This design was run with modified .lib files in place of the original ASAP7 PDK's. Gate delays, capacitances and power were changed (see the excerpt below), so these are not the results of the original ASAP7. The PDK's .lef, .gds and wire RC files are unchanged.

`config.mk`:
```
export PLATFORM = asap7
export DESIGN_NAME = tcp_tx_stream_gen
export DESIGN_NICKNAME = d
export VERILOG_FILES = /design/src/rtl/tcp_tx_stream_gen.sv
export SDC_FILE = /design/constraint.sdc
export NUM_CORES = 1
export LEC_CHECK = 0
export BC_NLDM_LIB_FILES = /design/modified/asap7sc7p5t_AO_RVT_FF_nldm_211120.lib /design/modified/asap7sc7p5t_INVBUF_RVT_FF_nldm_220122.lib /design/modified/asap7sc7p5t_OA_RVT_FF_nldm_211120.lib /design/modified/asap7sc7p5t_SIMPLE_RVT_FF_nldm_211120.lib /design/modified/asap7sc7p5t_SEQ_RVT_FF_nldm_220123.lib
export BUFFER_PORTS_ARGS = -buffer_cell BUFx3_ASAP7_75t_R
export CAP_MARGIN = 20
export CELL_PAD_IN_SITES_DETAIL_PLACEMENT = 0
export CELL_PAD_IN_SITES_GLOBAL_PLACEMENT = 1
export CORE_ASPECT_RATIO = 1.2
export CORE_MARGIN = 1.2
export CORE_UTILIZATION = 30
export CORNER = BC
export CTS_BUF_LIST = BUFx4_ASAP7_75t_R BUFx8_ASAP7_75t_R
export CTS_CLUSTER_SIZE = 16
export DETAILED_ROUTE_END_ITERATION = 8
export PLACE_DENSITY_LB_ADDON = 0.12
export REMOVE_ABC_BUFFERS = 1
export SLEW_MARGIN = 20
export SYNTH_ARGS = -nofsm -noshare
export SYNTH_HDL_FRONTEND = slang
export SYNTH_SLANG_ARGS = --single-unit
```
`constraint.sdc`:
```
# times in ps, capacitances in fF
create_clock -name aclk -period 1379 [get_ports aclk]
set_clock_uncertainty 20 [all_clocks]
set_input_delay 206.85 -clock aclk [delete_from_list [all_inputs] [get_ports aclk]]
set_output_delay 206.85 -clock aclk [all_outputs]
set_load 0.5 [all_outputs]
```
`src/rtl/tcp_tx_stream_gen.sv`:
```
// -----------------------------------------------------------------------------
// tcp_tx_stream_gen
//
// Upstream traffic source for the TCP application TX interface of the network
// stack. A run sends cfg_pkt_num packets of cfg_pkt_len bytes on one open
// session. Each packet is requested with a metadata word. The block then waits
// for the stack's status word and re-requests the packet on an error status.
// On an OK status it streams the payload. Every payload word carries 16 copies
// of a 32-bit running word index. The index starts at 0 per run and carries
// across packets.
//
// Ports
//   aclk, areset               clock, asynchronous active-high reset
//   start                      begin a run (sampled only while idle)
//   cfg_session/pkt_len/pkt_num run configuration, latched on accepted start
//   m_axis_tx_metadata_*       {len[15:0], session[15:0]} send request
//   m_axis_tx_data_*           payload stream (keep all ones, last on final word)
//   s_axis_tx_status_*         status word; [63:61] error, 0 = OK
//   busy, done, aborted        run state: busy level, done pulse, sticky abort
//   pkts_sent, bytes_sent,
//   retry_cnt, cycle_cnt       throughput counters, cleared on accepted start
// -----------------------------------------------------------------------------
module tcp_tx_stream_gen #(
  parameter int          DATA_WIDTH  = 512,
  parameter logic [15:0] MAX_RETRIES = 16'hFFFF
) (
  input  logic                    aclk,
  input  logic                    areset,
  input  logic                    start,
  input  logic [15:0]             cfg_session,
  input  logic [15:0]             cfg_pkt_len,
  input  logic [31:0]             cfg_pkt_num,
  output logic                    m_axis_tx_metadata_valid,
  input  logic                    m_axis_tx_metadata_ready,
  output logic [31:0]             m_axis_tx_metadata_data,
  output logic                    m_axis_tx_data_valid,
  input  logic                    m_axis_tx_data_ready,
  output logic [DATA_WIDTH-1:0]   m_axis_tx_data_data,
  output logic [DATA_WIDTH/8-1:0] m_axis_tx_data_keep,
  output logic                    m_axis_tx_data_last,
  input  logic                    s_axis_tx_status_valid,
  output logic                    s_axis_tx_status_ready,
  input  logic [63:0]             s_axis_tx_status_data,
  output logic                    busy,
  output logic                    done,
  output logic                    aborted,
  output logic [31:0]             pkts_sent,
  output logic [63:0]             bytes_sent,
  output logic [31:0]             retry_cnt,
  output logic [63:0]             cycle_cnt
);

  localparam int KEEP_W = DATA_WIDTH / 8;
  localparam int REPL   = DATA_WIDTH / 32;

  typedef enum logic [2:0] {
    ST_IDLE     = 3'd0,
    ST_META     = 3'd1,
    ST_WAIT_STS = 3'd2,
    ST_DATA     = 3'd3,
    ST_FIN      = 3'd4
  } state_t;

  state_t                  state_q;
  logic [15:0]             session_q;
  logic [15:0]             len_q;
  logic [31:0]             pkt_num_q;
  logic [9:0]              word_left_q;
  logic [31:0]             word_idx_q;
  logic [15:0]             pkt_retry_q;

  logic                    meta_valid_q;
  logic                    data_valid_q;
  logic [DATA_WIDTH-1:0]   data_q;
  logic [KEEP_W-1:0]       keep_q;
  logic                    last_q;
  logic                    sts_ready_q;
  logic                    busy_q;
  logic                    done_q;
  logic                    aborted_q;
  logic [31:0]             pkts_sent_q;
  logic [63:0]             bytes_sent_q;
  logic [31:0]             retry_cnt_q;
  logic [63:0]             cycle_cnt_q;

  logic [31:0]             word_idx_d;
  logic [15:0]             pkt_retry_d;
  logic [31:0]             pkts_sent_d;
  logic [2:0]              sts_err_s;
  logic                    sts_unused_s;

  assign word_idx_d   = word_idx_q + 32'd1;
  assign pkt_retry_d  = pkt_retry_q + 16'd1;
  assign pkts_sent_d  = pkts_sent_q + 32'd1;
  assign sts_err_s    = s_axis_tx_status_data[63:61];
  // Session/length echo fields are deliberately not checked.
  assign sts_unused_s = ^s_axis_tx_status_data[60:0];

  // Run control FSM, handshake outputs and throughput counters.
  always_ff @(posedge aclk or posedge areset) begin
    if (areset) begin
      state_q      <= ST_IDLE;
      session_q    <= 16'd0;
      len_q        <= 16'd0;
      pkt_num_q    <= 32'd0;
      word_left_q  <= 10'd0;
      word_idx_q   <= 32'd0;
      pkt_retry_q  <= 16'd0;
      meta_valid_q <= 1'b0;
      data_valid_q <= 1'b0;
      data_q       <= {DATA_WIDTH{1'b0}};
      keep_q       <= {KEEP_W{1'b0}};
      last_q       <= 1'b0;
      sts_ready_q  <= 1'b0;
      busy_q       <= 1'b0;
      done_q       <= 1'b0;
      aborted_q    <= 1'b0;
      pkts_sent_q  <= 32'd0;
      bytes_sent_q <= 64'd0;
      retry_cnt_q  <= 32'd0;
      cycle_cnt_q  <= 64'd0;
    end else begin
      done_q <= 1'b0;
      if (state_q != ST_IDLE) begin
        cycle_cnt_q <= cycle_cnt_q + 64'd1;
      end

      case (state_q)
        ST_IDLE: begin
          if (start) begin
            session_q    <= cfg_session;
            len_q        <= cfg_pkt_len;
            pkt_num_q    <= cfg_pkt_num;
            word_idx_q   <= 32'd0;
            pkt_retry_q  <= 16'd0;
            aborted_q    <= 1'b0;
            pkts_sent_q  <= 32'd0;
            bytes_sent_q <= 64'd0;
            retry_cnt_q  <= 32'd0;
            cycle_cnt_q  <= 64'd0;
            busy_q       <= 1'b1;
            if (cfg_pkt_num == 32'd0) begin
              state_q <= ST_FIN;
            end else begin
              meta_valid_q <= 1'b1;
              state_q      <= ST_META;
            end
          end
        end

        ST_META: begin
          if (m_axis_tx_metadata_ready) begin
            meta_valid_q <= 1'b0;
            sts_ready_q  <= 1'b1;
            state_q      <= ST_WAIT_STS;
          end
        end

        ST_WAIT_STS: begin
          if (s_axis_tx_status_valid) begin
            sts_ready_q <= 1'b0;
            if (sts_err_s == 3'd0) begin
              word_left_q  <= len_q[15:6];
              data_valid_q <= 1'b1;
              data_q       <= {REPL{word_idx_q}};
              keep_q       <= {KEEP_W{1'b1}};
              last_q       <= (len_q[15:6] == 10'd1);
              state_q      <= ST_DATA;
            end else begin
              retry_cnt_q <= retry_cnt_q + 32'd1;
              pkt_retry_q <= pkt_retry_d;
              if (pkt_retry_d == MAX_RETRIES) begin
                aborted_q <= 1'b1;
                state_q   <= ST_FIN;
              end else begin
                // Re-request the same packet straight away.
                meta_valid_q <= 1'b1;
                state_q      <= ST_META;
              end
            end
          end
        end

        ST_DATA: begin
          if (m_axis_tx_data_ready) begin
            word_idx_q <= word_idx_d;
            if (word_left_q == 10'd1) begin
              data_valid_q <= 1'b0;
              last_q       <= 1'b0;
              keep_q       <= {KEEP_W{1'b0}};
              pkts_sent_q  <= pkts_sent_d;
              bytes_sent_q <= bytes_sent_q + {48'd0, len_q};
              pkt_retry_q  <= 16'd0;
              if (pkts_sent_d == pkt_num_q) begin
                state_q <= ST_FIN;
              end else begin
                meta_valid_q <= 1'b1;
                state_q      <= ST_META;
              end
            end else begin
              word_left_q <= word_left_q - 10'd1;
              data_q      <= {REPL{word_idx_d}};
              last_q      <= (word_left_q == 10'd2);
            end
          end
        end

        ST_FIN: begin
          done_q  <= 1'b1;
          busy_q  <= 1'b0;
          state_q <= ST_IDLE;
        end

        default: begin
          meta_valid_q <= 1'b0;
          data_valid_q <= 1'b0;
          sts_ready_q  <= 1'b0;
          busy_q       <= 1'b0;
          state_q      <= ST_IDLE;
        end
      endcase
    end
  end

  assign m_axis_tx_metadata_valid = meta_valid_q;
  assign m_axis_tx_metadata_data  = {len_q, session_q};
  assign m_axis_tx_data_valid     = data_valid_q;
  assign m_axis_tx_data_data      = data_q;
  assign m_axis_tx_data_keep      = keep_q;
  assign m_axis_tx_data_last      = last_q;
  assign s_axis_tx_status_ready   = sts_ready_q;
  assign busy                     = busy_q;
  assign done                     = done_q;
  assign aborted                  = aborted_q;
  assign pkts_sent                = pkts_sent_q;
  assign bytes_sent               = bytes_sent_q;
  assign retry_cnt                = retry_cnt_q;
  assign cycle_cnt                = cycle_cnt_q;

endmodule

```
`asap7_excerpts/config.mk`:
```
# Some lines of asap7/config.mk
# A value set with ?= is a default, which the design's own settings replace.
export DONT_USE_CELLS          = *x1p*_ASAP7* *xp*_ASAP7*
export DONT_USE_CELLS          += SDF* ICG*
export PLACE_DENSITY ?= 0.60
export MIN_ROUTING_LAYER       ?= M2
export MIN_CLK_ROUTING_LAYER   ?= M4
export MAX_ROUTING_LAYER       ?= M7
```
`asap7_excerpts/tech.lef`:
```
# Some lines of asap7/lef/asap7_tech_1x_201209.lef
LAYER M1
  TYPE ROUTING ;
  DIRECTION VERTICAL ;
  PITCH 0.036 ;
  WIDTH 0.018 ;
END M1
LAYER M2
  TYPE ROUTING ;
  DIRECTION HORIZONTAL ;
  WIDTH 0.018 ;
  PITCH 0.045 0.036 ;
END M2
LAYER M3
  TYPE ROUTING ;
  DIRECTION VERTICAL ;
  PITCH 0.036 ;
  WIDTH 0.018 ;
END M3
LAYER M4
  TYPE ROUTING ;
  DIRECTION HORIZONTAL ;
  PITCH 0.048 ;
  WIDTH 0.024 ;
END M4
LAYER M5
  TYPE ROUTING ;
  DIRECTION VERTICAL ;
  PITCH 0.048 ;
  WIDTH 0.024 ;
END M5
LAYER M6
  TYPE ROUTING ;
  DIRECTION HORIZONTAL ;
  PITCH 0.064 ;
  WIDTH 0.032 ;
END M6
LAYER M7
  TYPE ROUTING ;
  DIRECTION VERTICAL ;
  PITCH 0.064 ;
  WIDTH 0.032 ;
  TYPE ROUTING ;
  DIRECTION VERTICAL ;
END M7
# Some lines of asap7/lef/asap7sc7p5t_28_R_1x_220121a.lef
SITE asap7sc7p5t
  CLASS CORE ;
  SIZE 0.054 BY 0.270 ;
END asap7sc7p5t
```
`asap7_excerpts/setRC.tcl`:
```
# Some lines of asap7/setRC.tcl
# Resistance in kohm and capacitance in fF, per um of wire. Final timing uses extracted values instead.
set_layer_rc -layer M2 -resistance 4.62311E-02 -capacitance 1.84542E-01
set_layer_rc -layer M3 -resistance 3.63251E-02 -capacitance 1.53955E-01
set_layer_rc -layer M4 -resistance 2.03083E-02 -capacitance 1.89434E-01
set_layer_rc -layer M5 -resistance 1.93005E-02 -capacitance 1.71593E-01
set_layer_rc -layer M6 -resistance 1.18619E-02 -capacitance 1.76146E-01
set_layer_rc -layer M7 -resistance 1.25311E-02 -capacitance 1.47030E-01
set_wire_rc -signal -resistance 3.23151E-02 -capacitance 1.73323E-01
set_wire_rc -clock -resistance 5.13971E-02 -capacitance 1.44549E-01
```
`asap7_excerpts/modified/cells.lib`:
```
/* modified .lib: these are not the original PDK's values */
/* An excerpt, not the whole library; the values are the modified ones that the flow read. It holds,
   for a selection of cell families, the type with the most total area after synthesis. It also
   covers part of the worst setup path after layout. Some of that path's arcs have their delay
   table, with only the index points near the path's slews and loads. Of an arc's conditions, only
   those that set its delay on the path are kept. The other tables are samples, cut to their first
   index points. All files have the units and conditions of the first. Everything else is left out.
   */
/* /design/modified/asap7sc7p5t_AO_RVT_FF_nldm_211120.lib (modified) */
library (asap7sc7p5t_AO_RVT_FF_nldm_211120) {
  delay_model : table_lookup;
  capacitive_load_unit (1,ff);
  leakage_power_unit : "1pW";
  time_unit : "1ps";
  voltage_unit : "1V";
  nom_voltage : 0.77;
  lu_table_template (delay_template_7x7_x1) {
    variable_1 : input_net_transition;
    variable_2 : total_output_net_capacitance;
  }
  power_lut_template (power_template_7x7_x1) {
    variable_1 : input_transition_time;
    variable_2 : total_output_net_capacitance;
  }
  cell (AO21x1_ASAP7_75t_R) {
    area : 0.08748;
    leakage_power () {
      value : 58.2307;
    }
    pin (Y) {
      direction : output;
      function : "(A1 * A2) + (B)";
      timing () {
        related_pin : "B";
        timing_sense : positive_unate;
        timing_type : combinational;
        when : "(!A1 * A2)";
        cell_fall (delay_template_7x7_x1) {
          index_1 ("20, 40, 80");
          index_2 ("0.72, 1.44");
          values ( \
            "12.9144, 14.4809", \
            "15.2043, 16.8307", \
            "18.624, 20.3283" \
          );
        }
      }
      internal_power () {
        related_pin : "B";
        when : "(!A1 * !A2)";
        rise_power (power_template_7x7_x1) {
          index_1 ("5, 10, 20");
          index_2 ("0.72, 1.44");
          values ( \
            "0.0884397, 0.0926003", \
            "0.0841932, 0.0876168", \
            "0.0817068, 0.0848102" \
          );
        }
      }
    }
    pin (A1) {
      direction : input;
      capacitance : 0.688209;
    }
    pin (A2) {
      direction : input;
      capacitance : 0.703932;
    }
    pin (B) {
      direction : input;
      capacitance : 0.704254;
    }
  }
}
/* /design/modified/asap7sc7p5t_INVBUF_RVT_FF_nldm_220122.lib (modified) */
library (asap7sc7p5t_INVBUF_RVT_FF_nldm_211120) {
  lu_table_template (delay_template_7x7_x1) {
    variable_1 : input_net_transition;
    variable_2 : total_output_net_capacitance;
  }
  power_lut_template (power_template_7x7_x1) {
    variable_1 : input_transition_time;
    variable_2 : total_output_net_capacitance;
  }
  cell (BUFx2_ASAP7_75t_R) {
    area : 0.0729;
    leakage_power () {
      value : 61.7548;
    }
    pin (Y) {
      direction : output;
      function : "A";
      internal_power () {
        related_pin : "A";
        rise_power (power_template_7x7_x1) {
          index_1 ("5, 10, 20");
          index_2 ("1.44, 2.88, 5.76");
          values ( \
            "0.177993, 0.186115, 0.194737", \
            "0.172665, 0.179738, 0.187945", \
            "0.168141, 0.173083, 0.177479" \
          );
        }
      }
    }
    pin (A) {
      direction : input;
      capacitance : 0.888645;
    }
  }
  cell (BUFx3_ASAP7_75t_R) {
    area : 0.08748;
    pin (Y) {
      direction : output;
      function : "A";
      timing () {
        related_pin : "A";
        timing_sense : positive_unate;
        timing_type : combinational;
        cell_fall (delay_template_7x7_x1) {
          index_1 ("5, 10");
          index_2 ("46.08, 92.16");
          values ( \
            "38.6182, 67.1778", \
            "39.9238, 68.4791" \
          );
        }
      }
    }
    pin (A) {
      direction : input;
      capacitance : 1.06801;
    }
  }
  cell (INVx1_ASAP7_75t_R) {
    area : 0.04374;
    leakage_power () {
      value : 15.6558;
    }
    pin (Y) {
      direction : output;
      function : "!A";
      timing () {
        related_pin : "A";
        timing_sense : negative_unate;
        timing_type : combinational;
        cell_fall (delay_template_7x7_x1) {
          index_1 ("5, 10, 20");
          index_2 ("1.44, 2.88, 5.76");
          values ( \
            "6.95288, 10.605, 17.8751", \
            "8.65101, 12.393, 19.5923", \
            "11.0746, 15.6512, 23.1616" \
          );
        }
      }
    }
    pin (A) {
      direction : input;
      capacitance : 0.875156;
    }
  }
}
/* /design/modified/asap7sc7p5t_OA_RVT_FF_nldm_211120.lib (modified) */
library (asap7sc7p5t_OA_RVT_FF_nldm_211120) {
  lu_table_template (delay_template_7x7_x1) {
    variable_1 : input_net_transition;
    variable_2 : total_output_net_capacitance;
  }
  cell (OA21x2_ASAP7_75t_R) {
    area : 0.10206;
    leakage_power () {
      value : 72.2197;
    }
    pin (Y) {
      direction : output;
      function : "(A1 * B) + (A2 * B)";
      timing () {
        related_pin : "A1";
        timing_sense : positive_unate;
        timing_type : combinational;
        cell_rise (delay_template_7x7_x1) {
          index_1 ("5, 10");
          index_2 ("1.44, 2.88");
          values ( \
            "15.1489, 17.6", \
            "16.5644, 19.0161" \
          );
        }
      }
    }
    pin (A1) {
      direction : input;
      capacitance : 0.896618;
    }
    pin (A2) {
      direction : input;
      capacitance : 0.94031;
    }
    pin (B) {
      direction : input;
      capacitance : 0.922665;
    }
  }
}
/* /design/modified/asap7sc7p5t_SIMPLE_RVT_FF_nldm_211120.lib (modified) */
library (asap7sc7p5t_SIMPLE_RVT_FF_nldm_250407) {
  lu_table_template (delay_template_7x7) {
    variable_1 : input_net_transition;
    variable_2 : total_output_net_capacitance;
  }
  cell (AND2x2_ASAP7_75t_R) {
    area : 0.08748;
    pin (Y) {
      direction : output;
      function : "(A * B)";
      timing () {
        related_pin : "B";
        timing_sense : positive_unate;
        timing_type : combinational;
        cell_rise (delay_template_7x7) {
          index_1 ("5, 10, 20");
          index_2 ("1.44, 2.88, 5.76");
          values ( \
            "13.6794, 16.0402, 20.0992", \
            "15.047, 17.3974, 21.469", \
            "17.5536, 19.9028, 23.9937" \
          );
        }
      }
    }
    pin (A) {
      direction : input;
      capacitance : 0.571182;
    }
    pin (B) {
      direction : input;
      capacitance : 0.582781;
    }
  }
  cell (AND3x1_ASAP7_75t_R) {
    area : 0.08748;
    cell_leakage_power : 27.0826;
    leakage_power () {
      value : 27.0826;
    }
    pin (Y) {
      direction : output;
      function : "(A * B * C)";
    }
    pin (A) {
      direction : input;
      capacitance : 0.659855;
    }
    pin (B) {
      direction : input;
      capacitance : 0.618571;
    }
    pin (C) {
      direction : input;
      capacitance : 0.651871;
    }
  }
  cell (MAJx2_ASAP7_75t_R) {
    area : 0.13122;
    cell_leakage_power : 95.3158;
    leakage_power () {
      value : 95.3158;
    }
    pin (Y) {
      direction : output;
      function : "(A * B) + (A * C) + (B * C)";
      timing () {
        related_pin : "A";
        timing_sense : positive_unate;
        timing_type : combinational;
        cell_rise (delay_template_7x7) {
          index_1 ("5, 10");
          index_2 ("1.44, 2.88");
          values ( \
            "19.2577, 22.2371", \
            "20.9314, 23.9062" \
          );
        }
      }
    }
    pin (A) {
      direction : input;
      capacitance : 0.679892;
    }
    pin (B) {
      direction : input;
      capacitance : 1.28822;
    }
    pin (C) {
      direction : input;
      capacitance : 1.10937;
    }
  }
  cell (NAND2x1_ASAP7_75t_R) {
    area : 0.08748;
    cell_leakage_power : 54.7671;
    leakage_power () {
      value : 54.7671;
    }
    pin (Y) {
      direction : output;
      function : "(!A) + (!B)";
      timing () {
        related_pin : "A";
        timing_sense : negative_unate;
        timing_type : combinational;
        cell_rise (delay_template_7x7) {
          index_1 ("5, 10, 20");
          index_2 ("0.72, 1.44");
          values ( \
            "5.19581, 6.53732", \
            "6.29397, 7.64349", \
            "8.23718, 9.8429" \
          );
        }
      }
    }
    pin (A) {
      direction : input;
      capacitance : 1.19767;
    }
    pin (B) {
      direction : input;
      capacitance : 1.19941;
    }
  }
  cell (NOR2x1_ASAP7_75t_R) {
    area : 0.08748;
    cell_leakage_power : 28.4412;
    leakage_power () {
      value : 28.4412;
    }
    pin (Y) {
      direction : output;
      function : "(!A * !B)";
      timing () {
        related_pin : "A";
        timing_sense : negative_unate;
        timing_type : combinational;
        cell_rise (delay_template_7x7) {
          index_1 ("5, 10, 20");
          index_2 ("0.72, 1.44");
          values ( \
            "8.51189, 10.8817", \
            "10.0408, 12.4863", \
            "12.0106, 14.9263" \
          );
        }
      }
    }
    pin (A) {
      direction : input;
      capacitance : 1.24196;
    }
    pin (B) {
      direction : input;
      capacitance : 1.25878;
    }
  }
  cell (OR3x1_ASAP7_75t_R) {
    area : 0.08748;
    cell_leakage_power : 32.0349;
    leakage_power () {
      value : 32.0349;
    }
    pin (Y) {
      direction : output;
      function : "(A) + (B) + (C)";
    }
    pin (A) {
      direction : input;
      capacitance : 0.85634;
    }
    pin (B) {
      direction : input;
      capacitance : 0.803275;
    }
    pin (C) {
      direction : input;
      capacitance : 0.846611;
    }
  }
  cell (OR5x1_ASAP7_75t_R) {
    area : 0.11664;
    pin (Y) {
      direction : output;
      function : "(A) + (B) + (C) + (D) + (E)";
      timing () {
        related_pin : "C";
        timing_sense : positive_unate;
        timing_type : combinational;
        cell_fall (delay_template_7x7) {
          index_1 ("40, 80");
          index_2 ("2.88, 5.76, 11.52");
          values ( \
            "29.5849, 35.3013, 45.1898", \
            "33.0597, 38.9262, 48.9931" \
          );
        }
      }
    }
    pin (A) {
      direction : input;
      capacitance : 0.743215;
    }
    pin (B) {
      direction : input;
      capacitance : 0.684446;
    }
    pin (C) {
      direction : input;
      capacitance : 0.681821;
    }
    pin (D) {
      direction : input;
      capacitance : 0.682353;
    }
    pin (E) {
      direction : input;
      capacitance : 0.73576;
    }
  }
  cell (TIEHIx1_ASAP7_75t_R) {
    area : 0.04374;
    cell_leakage_power : 0.363235;
    leakage_power () {
      value : 0.363235;
    }
    pin (H) {
      direction : output;
      function : "1";
    }
  }
  cell (XNOR2x2_ASAP7_75t_R) {
    area : 0.16038;
    cell_leakage_power : 100.337;
    leakage_power () {
      value : 100.337;
    }
    pin (Y) {
      direction : output;
      function : "(A * B) + (!A * !B)";
      timing () {
        related_pin : "B";
        timing_sense : non_unate;
        timing_type : combinational;
        cell_rise (delay_template_7x7) {
          index_1 ("10, 20, 40, 80");
          index_2 ("1.44, 2.88, 5.76");
          values ( \
            "23.4878, 25.9352, 30.3275", \
            "26.3329, 28.7788, 33.1744", \
            "30.2227, 32.6711, 37.0689", \
            "35.84, 38.301, 42.6996" \
          );
        }
      }
    }
    pin (A) {
      direction : input;
      capacitance : 1.66665;
    }
    pin (B) {
      direction : input;
      capacitance : 1.56208;
    }
  }
}
/* /design/modified/asap7sc7p5t_SEQ_RVT_FF_nldm_220123.lib (modified) */
library (asap7sc7p5t_SEQ_RVT_FF_nldm_220123) {
  lu_table_template (delay_template_7x7) {
    variable_1 : input_net_transition;
    variable_2 : total_output_net_capacitance;
  }
  power_lut_template (passive_power_template_7x1) {
    variable_1 : input_transition_time;
  }
  cell (DFFASRHQNx1_ASAP7_75t_R) {
    area : 0.37908;
    leakage_power () {
      value : 129.656;
    }
    pin (QN) {
      direction : output;
      function : "IQN";
      timing () {
        related_pin : "CLK";
        timing_sense : non_unate;
        timing_type : rising_edge;
        cell_rise (delay_template_7x7) {
          index_1 ("5, 10");
          index_2 ("0.72, 1.44");
          values ( \
            "35.0967, 38.452", \
            "36.5361, 39.9009" \
          );
        }
      }
    }
    pin (CLK) {
      direction : input;
      capacitance : 0.623908;
      internal_power () {
        when : "(!D * !RESETN * !SETN * !QN)";
        rise_power (passive_power_template_7x1) {
          index_1 ("5, 10, 20");
          values ( \
            "0.351225, 0.346143, 0.341221" \
          );
        }
      }
    }
    pin (D) {
      direction : input;
      capacitance : 0.773052;
    }
    pin (RESETN) {
      direction : input;
      capacitance : 0.995607;
    }
    pin (SETN) {
      direction : input;
      capacitance : 1.44393;
    }
    ff (IQN,IQNN) {
      clear : "!SETN";
      clocked_on : "CLK";
      next_state : "!D";
      preset : "!RESETN";
    }
  }
}
```
Results with the modified .lib:
## Yosys cells after proc, flatten, opt, wreduce, memory -nomap -nowiden

Index checks and enable logic that the tools add are counted.

| word-level totals | value |
|---|---|
| flip-flop bits (word level) | 900 |

| cells by class | value |
|---|---|
| bitwise logic cells | 4 |
| equal/unequal tests | 21 |
| reduce and logical (&&, ||, !) cells | 25 |
| multiplexer cells | 78 |
| $add $sub $neg | 7 |

Operator list:

| kind | number |
|---|---|
| two-way mux 512 bit | 4 |
| one-hot mux 512 bit (2 select lines) | 1 |
| two-way mux 64 bit | 10 |
| one-hot mux 64 bit (2 select lines) | 2 |
| two-way mux 32 bit | 6 |
| one-hot mux 32 bit (2 select lines) | 3 |
| adder 32 x 1 -> 32 bit (second input constant) | 3 |
| two-way mux 16 bit | 5 |
| adder 64 x 1 -> 64 bit (second input constant) | 1 |
| adder 64 x 16 -> 64 bit | 1 |
| one-hot mux 16 bit (3 select lines) | 1 |
| two-way mux 10 bit | 4 |
| equality test 32 bit | 1 |
| zero test 32 bit | 1 |
| two-way mux 3 bit | 9 |
| two-way mux 1 bit | 25 |
| AND reduction 5 bit | 5 |
| inequality test 2 bit (second input constant) | 12 |
| equality test 10 x 1 -> 1 bit (second input constant) | 2 |
| one-hot mux 10 bit (2 select lines) | 1 |
| adder 16 x 1 -> 16 bit (second input constant) | 1 |
| equality test 16 bit (second input constant) | 1 |
| one-hot mux 3 bit (4 select lines) | 1 |
| AND reduction 4 bit | 3 |
| 17 further kinds | 32 |

## Longest topological paths before layout

| logic depth | value |
|---|---|
| depth in word-level cells | 6 |
| mapped depth | 13 |

## Worst setup path before layout

No wires, ideal clock.

| timing | value |
|---|---|
| path type | register -> output |
| from | reg m_axis_tx_data_keep[62] (netlist name) |
| to | out m_axis_tx_data_keep[10] |
| required time | 1152.2 ps |
| path slack | 912.9 ps |
| cell stages (with the launch flop) | 3 |
| data arrival time | 239.2 ps |
| buffers on the path | 1 |
| cells stage by stage | DFFASRHQNx1 -> INVx1 -> BUFx2 |

RTL lines:

| element | line | text |
|---|---|---|
| end: declaration | 39 | `output logic [DATA_WIDTH/8-1:0] m_axis_tx_data_keep,` |

## Worst setup path after layout

| timing | value |
|---|---|
| from | in m_axis_tx_data_ready |
| to | reg bytes_sent_q[59] (netlist: bytes_sent[59]) |

| on the way | value |
|---|---|
| cells in the longest elaborated chain, start to end | 2 |

Ends and longest elaborated chain:

| element | line | text |
|---|---|---|
| start: declaration | 37 | `input logic m_axis_tx_data_ready,` |
| inequality test 2 bit (no source line) | - |  |
| AND reduction 4 bit (no source line) | - |  |
| end signal: assignment | 192 | `bytes_sent_q <= bytes_sent_q + {48'd0, len_q};` |
| end: declaration | 82 | `logic [63:0] bytes_sent_q;` |

No other way between the ends.
A chain may end at the register's enable or synchronous reset.

## Cells and area after synthesis, for the excerpt's cell types

Instances and area:

| library cell | number | area (µm²) |
|---|---|---|
| DFFASRHQNx1 | 357 | 135.332 |
| BUFx2 | 635 | 46.292 |
| AO21x1 | 173 | 15.134 |
| XNOR2x2 | 88 | 14.113 |
| INVx1 | 322 | 14.084 |
| OA21x2 | 131 | 13.370 |
| OR3x1 | 132 | 11.547 |
| AND3x1 | 105 | 9.185 |
| AND2x2 | 91 | 7.961 |
| NAND2x1 | 72 | 6.299 |
| OR5x1 | 46 | 5.365 |
| NOR2x1 | 45 | 3.937 |
| MAJx2 | 12 | 1.575 |
| BUFx3 | 1 | 0.087 |
| TIEHIx1 | 1 | 0.044 |
| other types (26) | 518 | 58.801 |
| all cells | 2729 | 343.126 |

## Slew, load and delay along the final worst setup path

Extracted parasitics: loads include the wires, and delays are computed at the effective capacitance, not at the whole load.

| start of the path | value |
|---|---|
| path type | input -> register |
| input arrival | 206.8 ps |

Arcs:

| library cell | timing arc | transitions | wire delay to the input (ps) | input slew (ps) | fanout | load (fF) | cell delay (ps) | output arrival (ps) |
|---|---|---|---|---|---|---|---|---|
| BUFx3 | A to Y | rise to rise | 0.3 | 0.9 | 2 | 1.62 | 8.4 | 215.5 |
| INVx1 | A to Y | rise to fall | 0.1 | 5.3 | 3 | 3.22 | 11.3 | 226.9 |
| OR4x1 | D to Y | fall to fall | 0.5 | 19.9 | 1 | 1.37 | 20.3 | 247.7 |
| BUFx3 | A to Y | fall to fall | 0.1 | 9.7 | 31 | 59.62 | 20.2 | 268.1 |
| AND2x2 | B to Y | fall to fall | 16.7 | 107.1 | 28 | 27.91 | 56.3 | 341.1 |
| AO21x1 | B to Y | fall to fall | 1.7 | 78.3 | 1 | 1.09 | 19.3 | 362.1 |
| BUFx3 | A to Y | fall to fall | 0.0 | 7.6 | 46 | 47.55 | 24.3 | 386.4 |
| OR4x1 | D to Y | fall to fall | 5.8 | 78.0 | 11 | 11.93 | 42.7 | 434.9 |
| OR5x1 | C to Y | fall to fall | 1.8 | 46.1 | 3 | 4.46 | 32.7 | 469.4 |
| XNOR2x2 | B to Y | fall to rise | 1.0 | 22.5 | 1 | 0.62 | 25.4 | 495.8 |
| AND2x2 | B to Y | rise to rise | 0.0 | 7.3 | 1 | 0.84 | 13.3 | 509.2 |

| at the end point | value |
|---|---|
| data arrival time | 509.2 ps |
| required time | 1401.2 ps |
| path slack | 892.0 ps |

Results with the modified .lib:
==> out/qor_table.md <==
| Result | Value |
| --- | --- |
| Initial Util | 30.4% |
| Slowest stage cell on the critical path | AND2x2_ASAP7_75t_R |
| Tot Pwr | 0.00191 W |
| Critical path buffers and inverters | 4 |
| Largest delay contributor family on the critical path | simple AND/OR/NAND/NOR gates |
| Share of flip-flops with an asynchronous set or reset | 100% |
| Pwr per Cell Area | 4640 nW/um^2 |
| Number of setup buffers added after CTS | 0 |
| Number of endpoints failing setup at the final stage | 0 |
| Classification of the worst-slack hold path | register to register |
| FF-to-FF End | bytes_sent[59] |
| Ranking of synthesized cells by area | DFFASRHQNx1_ASAP7_75t_R 39%, BUFx2_ASAP7_75t_R 13%, AO21x1_ASAP7_75t_R 4.4% |
| Worst r2r path cells | 10 |
| Chip Width | 33.3 um |
| Root buffer cell | BUFx8_ASAP7_75t_R |
| Number of levels in the clock H-tree | 2 |
| Drt total wl | 10800 um |
| Prevailing post-synth register cell | DFFASRHQNx1_ASAP7_75t_R |
| Amount of wire on M3 after detailed routing | 5150 um |
| Ys Warns | 1 |
| Ratio of cells with drive above 1 in the final layout | 43.1% |
| Clock transition at the register clock pins on the worst setup and hold paths after CTS | 12 ps |
| Gpl congestion | 0.570 |
| Mean instance size in the synthesized netlist | 0.126 sq um |
| Critical path endpoint category | register |
| Worst VDD drop | 0.00153 V |
| Via Count | 26900 |
| Cell taking the most area after synthesis | DFFASRHQNx1_ASAP7_75t_R |
| Highest-count cells in the layout ignoring fill and taps | 889 x BUFx3_ASAP7_75t_R, 357 x DFFASRHQNx1_ASAP7_75t_R, 357 x TIEHIx1_ASAP7_75t_R |
| Final layout net count | 3520 |
| TritonRoute pass-1 iters | 4 |
| Fraction of power consumed by the clock network | 15.7% |
| Hold depth | 1 |
| Critical Path Start Type | input port |
| Quantity of hold-fixing buffers added after cts | 0 |
| Worst R2R Start | state_q[2] |
| I/O pin count | 941 |
| Overflow after GRT | 0 |
| Vias in the first global route | 24500 |
| Cell-by-cell listing of the critical path | BUFx3, INVx1, OR4x1, BUFx3, AND2x2, AO21x1, BUFx3, OR4x1, OR5x1, XNOR2x2, AND2x2 |
| Period minus WS final | 487 ps |
| Number of cells on the critical path | 11 |
| Post-synthesis to final-layout area growth | 20.1% |
| NetSw | 0.000851 W |
| RSZ-0062 raised after global routing | no |
| Total of buffers placed on input and output ports | 879 |
| Leakage component of the power | 157 nW |
| Switching share of power | 44.5% |
| Combinational fraction of design power | 55.5% |
| Hold path startpoint | m_axis_tx_data_data[508] |
| Sequential share of power | 28.7% |
| Result of the run | finished, final reports clean |
| Distinct cell type count of the synthesized netlist | 41 |
| Required time at the worst-slack endpoint | 1401 ps |
| Die footprint | 1310 sq um |
| Buffers from clock root to sink, at most | 3 |
| Critical path fanouts, max | 46 |
| Mapped Area | 343 sq um |
| Count of mapped cells out of synthesis | 2729 |
| Transition time of the tightest slew-check pin | 213 ps |
| Number of antenna-violating nets in the routed design | 0 |
| Clock latency on the worst-skew pair | 58 ps |
| Iter 0 DRT Violations | 547 |
| DPL Wire Length | 8240 um |
| Commonest non-fill, non-tap cell in the layout | BUFx3_ASAP7_75t_R |
| All-layer global routing usage | 9.48% |
| Total negative slack | 0 ps |
| Wire length on M2 | 3930 um |
| Critical path type | input port to register |
| Crit path largest cell delay | 56 ps |
| Remaining max-slew budget at the tightest pin | 33.3% |
| Number of remaining DRC errors | 0 |
| Ant. Diodes | 0 |
| Post-CTS Resized | 0 |
| Flip-flop and latch count after synthesis | 357 |
| Routed len/inst | 2.89 um |
| Routed wl M4 | 1280 um |
| Int Power | 0.00106 W |
| Wire length of the first global-routing pass | 15600 um |
| CTS tree | built |
| Share of the synthesized area in the top cell type | 39.4% |
| Cell occurring most often along the worst timing path | BUFx3_ASAP7_75t_R |
| Average vias per placed instance | 7.18 |
| Max-Cap Viols | 0 |
| Largest net degree at the start of global routing | 91 |
| Part of the Yosys area used for sequential elements | 39.4% |
| Vertical die dimension | 39.4 um |
| Sink of the worst hold path | m_axis_tx_data_data[508] |
| Reg-to-reg setup timing slack | 961 ps |
| Max Fclk | 2.05 GHz |
| Site Rows | 136 |
| Number of failing hold endpoints at the final stage | 0 |
| Slew Viols, Final | 0 |
| Number of CTS-inserted buffers | 36 |
| Sink Count | 357 |
| Critical path data arrival time | 509 ps |
| Core Region | 1130 sq um |
| Share of the clock period used by the worst path | 35.3% |
sequential cells by signal, indices dropped and copies added, names as in the netlist, 3 cells and up:
signal,flops
session_q,16
cycle_cnt,64
len_q,16
pkts_sent,32
pkt_num_q,32
retry_cnt,32
m_axis_tx_data_data,32
pkt_retry_q,16
word_idx_q,32
state_q,3
word_left_q,10
bytes_sent,64
synthesized netlist by cell type, types with 7 or more instances:
cell type and number:
DFFASRHQNx1_ASAP7_75t_R 357, AO32x1_ASAP7_75t_R 23, AND4x1_ASAP7_75t_R 13, OR2x2_ASAP7_75t_R 107, OAI22x1_ASAP7_75t_R 11, OR3x1_ASAP7_75t_R 132, NOR2x1_ASAP7_75t_R 45, AND2x2_ASAP7_75t_R 91
INVx1_ASAP7_75t_R 322, NAND2x1_ASAP7_75t_R 72, XNOR2x2_ASAP7_75t_R 88, BUFx2_ASAP7_75t_R 635, OA22x2_ASAP7_75t_R 8, OA211x2_ASAP7_75t_R 41, OR5x1_ASAP7_75t_R 46, OAI21x1_ASAP7_75t_R 112
OA21x2_ASAP7_75t_R 131, AND3x1_ASAP7_75t_R 105, NOR3x1_ASAP7_75t_R 7, XOR2x2_ASAP7_75t_R 24, AOI21x1_ASAP7_75t_R 20, AO22x1_ASAP7_75t_R 14, OR4x1_ASAP7_75t_R 105, MAJx2_ASAP7_75t_R 12
AO21x1_ASAP7_75t_R 173
area by class of cell:
type	instances	area, sq um
Tap cell	341	9.94
Clock buffer	47	8.22
Clock inverter	18	0.919
Tie cell	357	15.6
Timing Repair Buffer	903	81.3
Multi-Input combinational cell	1408	147
Inverter	322	14.1
Fill cell	5670	718
Sequential cell	357	135
power groups by stage:
stage / Clock, W / Sequential (W) / Combinational (W)
CTS: 0.000309 / 0.000550 / 0.00108
global route: 0.000322 / 0.000557 / 0.00112
detailed placement: 0 / 0.000557 / 0.00107
floorplan: 0 / 0.000550 / 0.000536
finish: 0.000300 / 0.000550 / 0.00106
global placement: 0 / 0.000556 / 0.00107
stage by stage:
step | area (sq um) | instances | hold WS (ps) | setup slack [ps] | utilization (%)
floorplan | 312 | 2444 | 17.1 | 219 | -
global placement | 400 | 3678 | 18.8 | 825 | 35.4
detailed placement | 401 | 3683 | 19.1 | 830 | 35.5
CTS | 410 | 3748 | 19.4 | 895 | 36.3
global route | 412 | 3753 | 20.4 | 885 | 36.5
finish | 412 | 3753 | 19.2 | 892 | 36.5
per-layer routing:
metal	track usage (%)	share of wire, %
M7	0	0
M6	0	0
M5	2.46	4.4
M4	4.57	12
M3	19.3	48
M2	20.0	36
logic make-up (layout without fill, tap and decap cells):
logic type	count (synthesis)	after routing	share of synthesized area, %
AO/OA/AOI/OAI	550	550	17.1
XOR/XNOR	112	112	5.23
adder cells (fa/ha/maj)	13	13	0.518
buffers and inverters	963	1290	17.8
flip-flops	357	357	39.4
other	1	357	0.0127
AND/OR/NAND/NOR	733	733	19.8
worst max path at each step:
stage                                     from             end  slack (ps)
after global placement    m_axis_tx_data_ready  bytes_sent[59]         825
after floorplan                         areset         aborted         219
after CTS                 m_axis_tx_data_ready  bytes_sent[59]         895
after detailed placement  m_axis_tx_data_ready  bytes_sent[59]         830
final                     m_axis_tx_data_ready  bytes_sent[59]         892
after global routing      m_axis_tx_data_ready  bytes_sent[59]         885
Power figures use the tool's default switching activity.
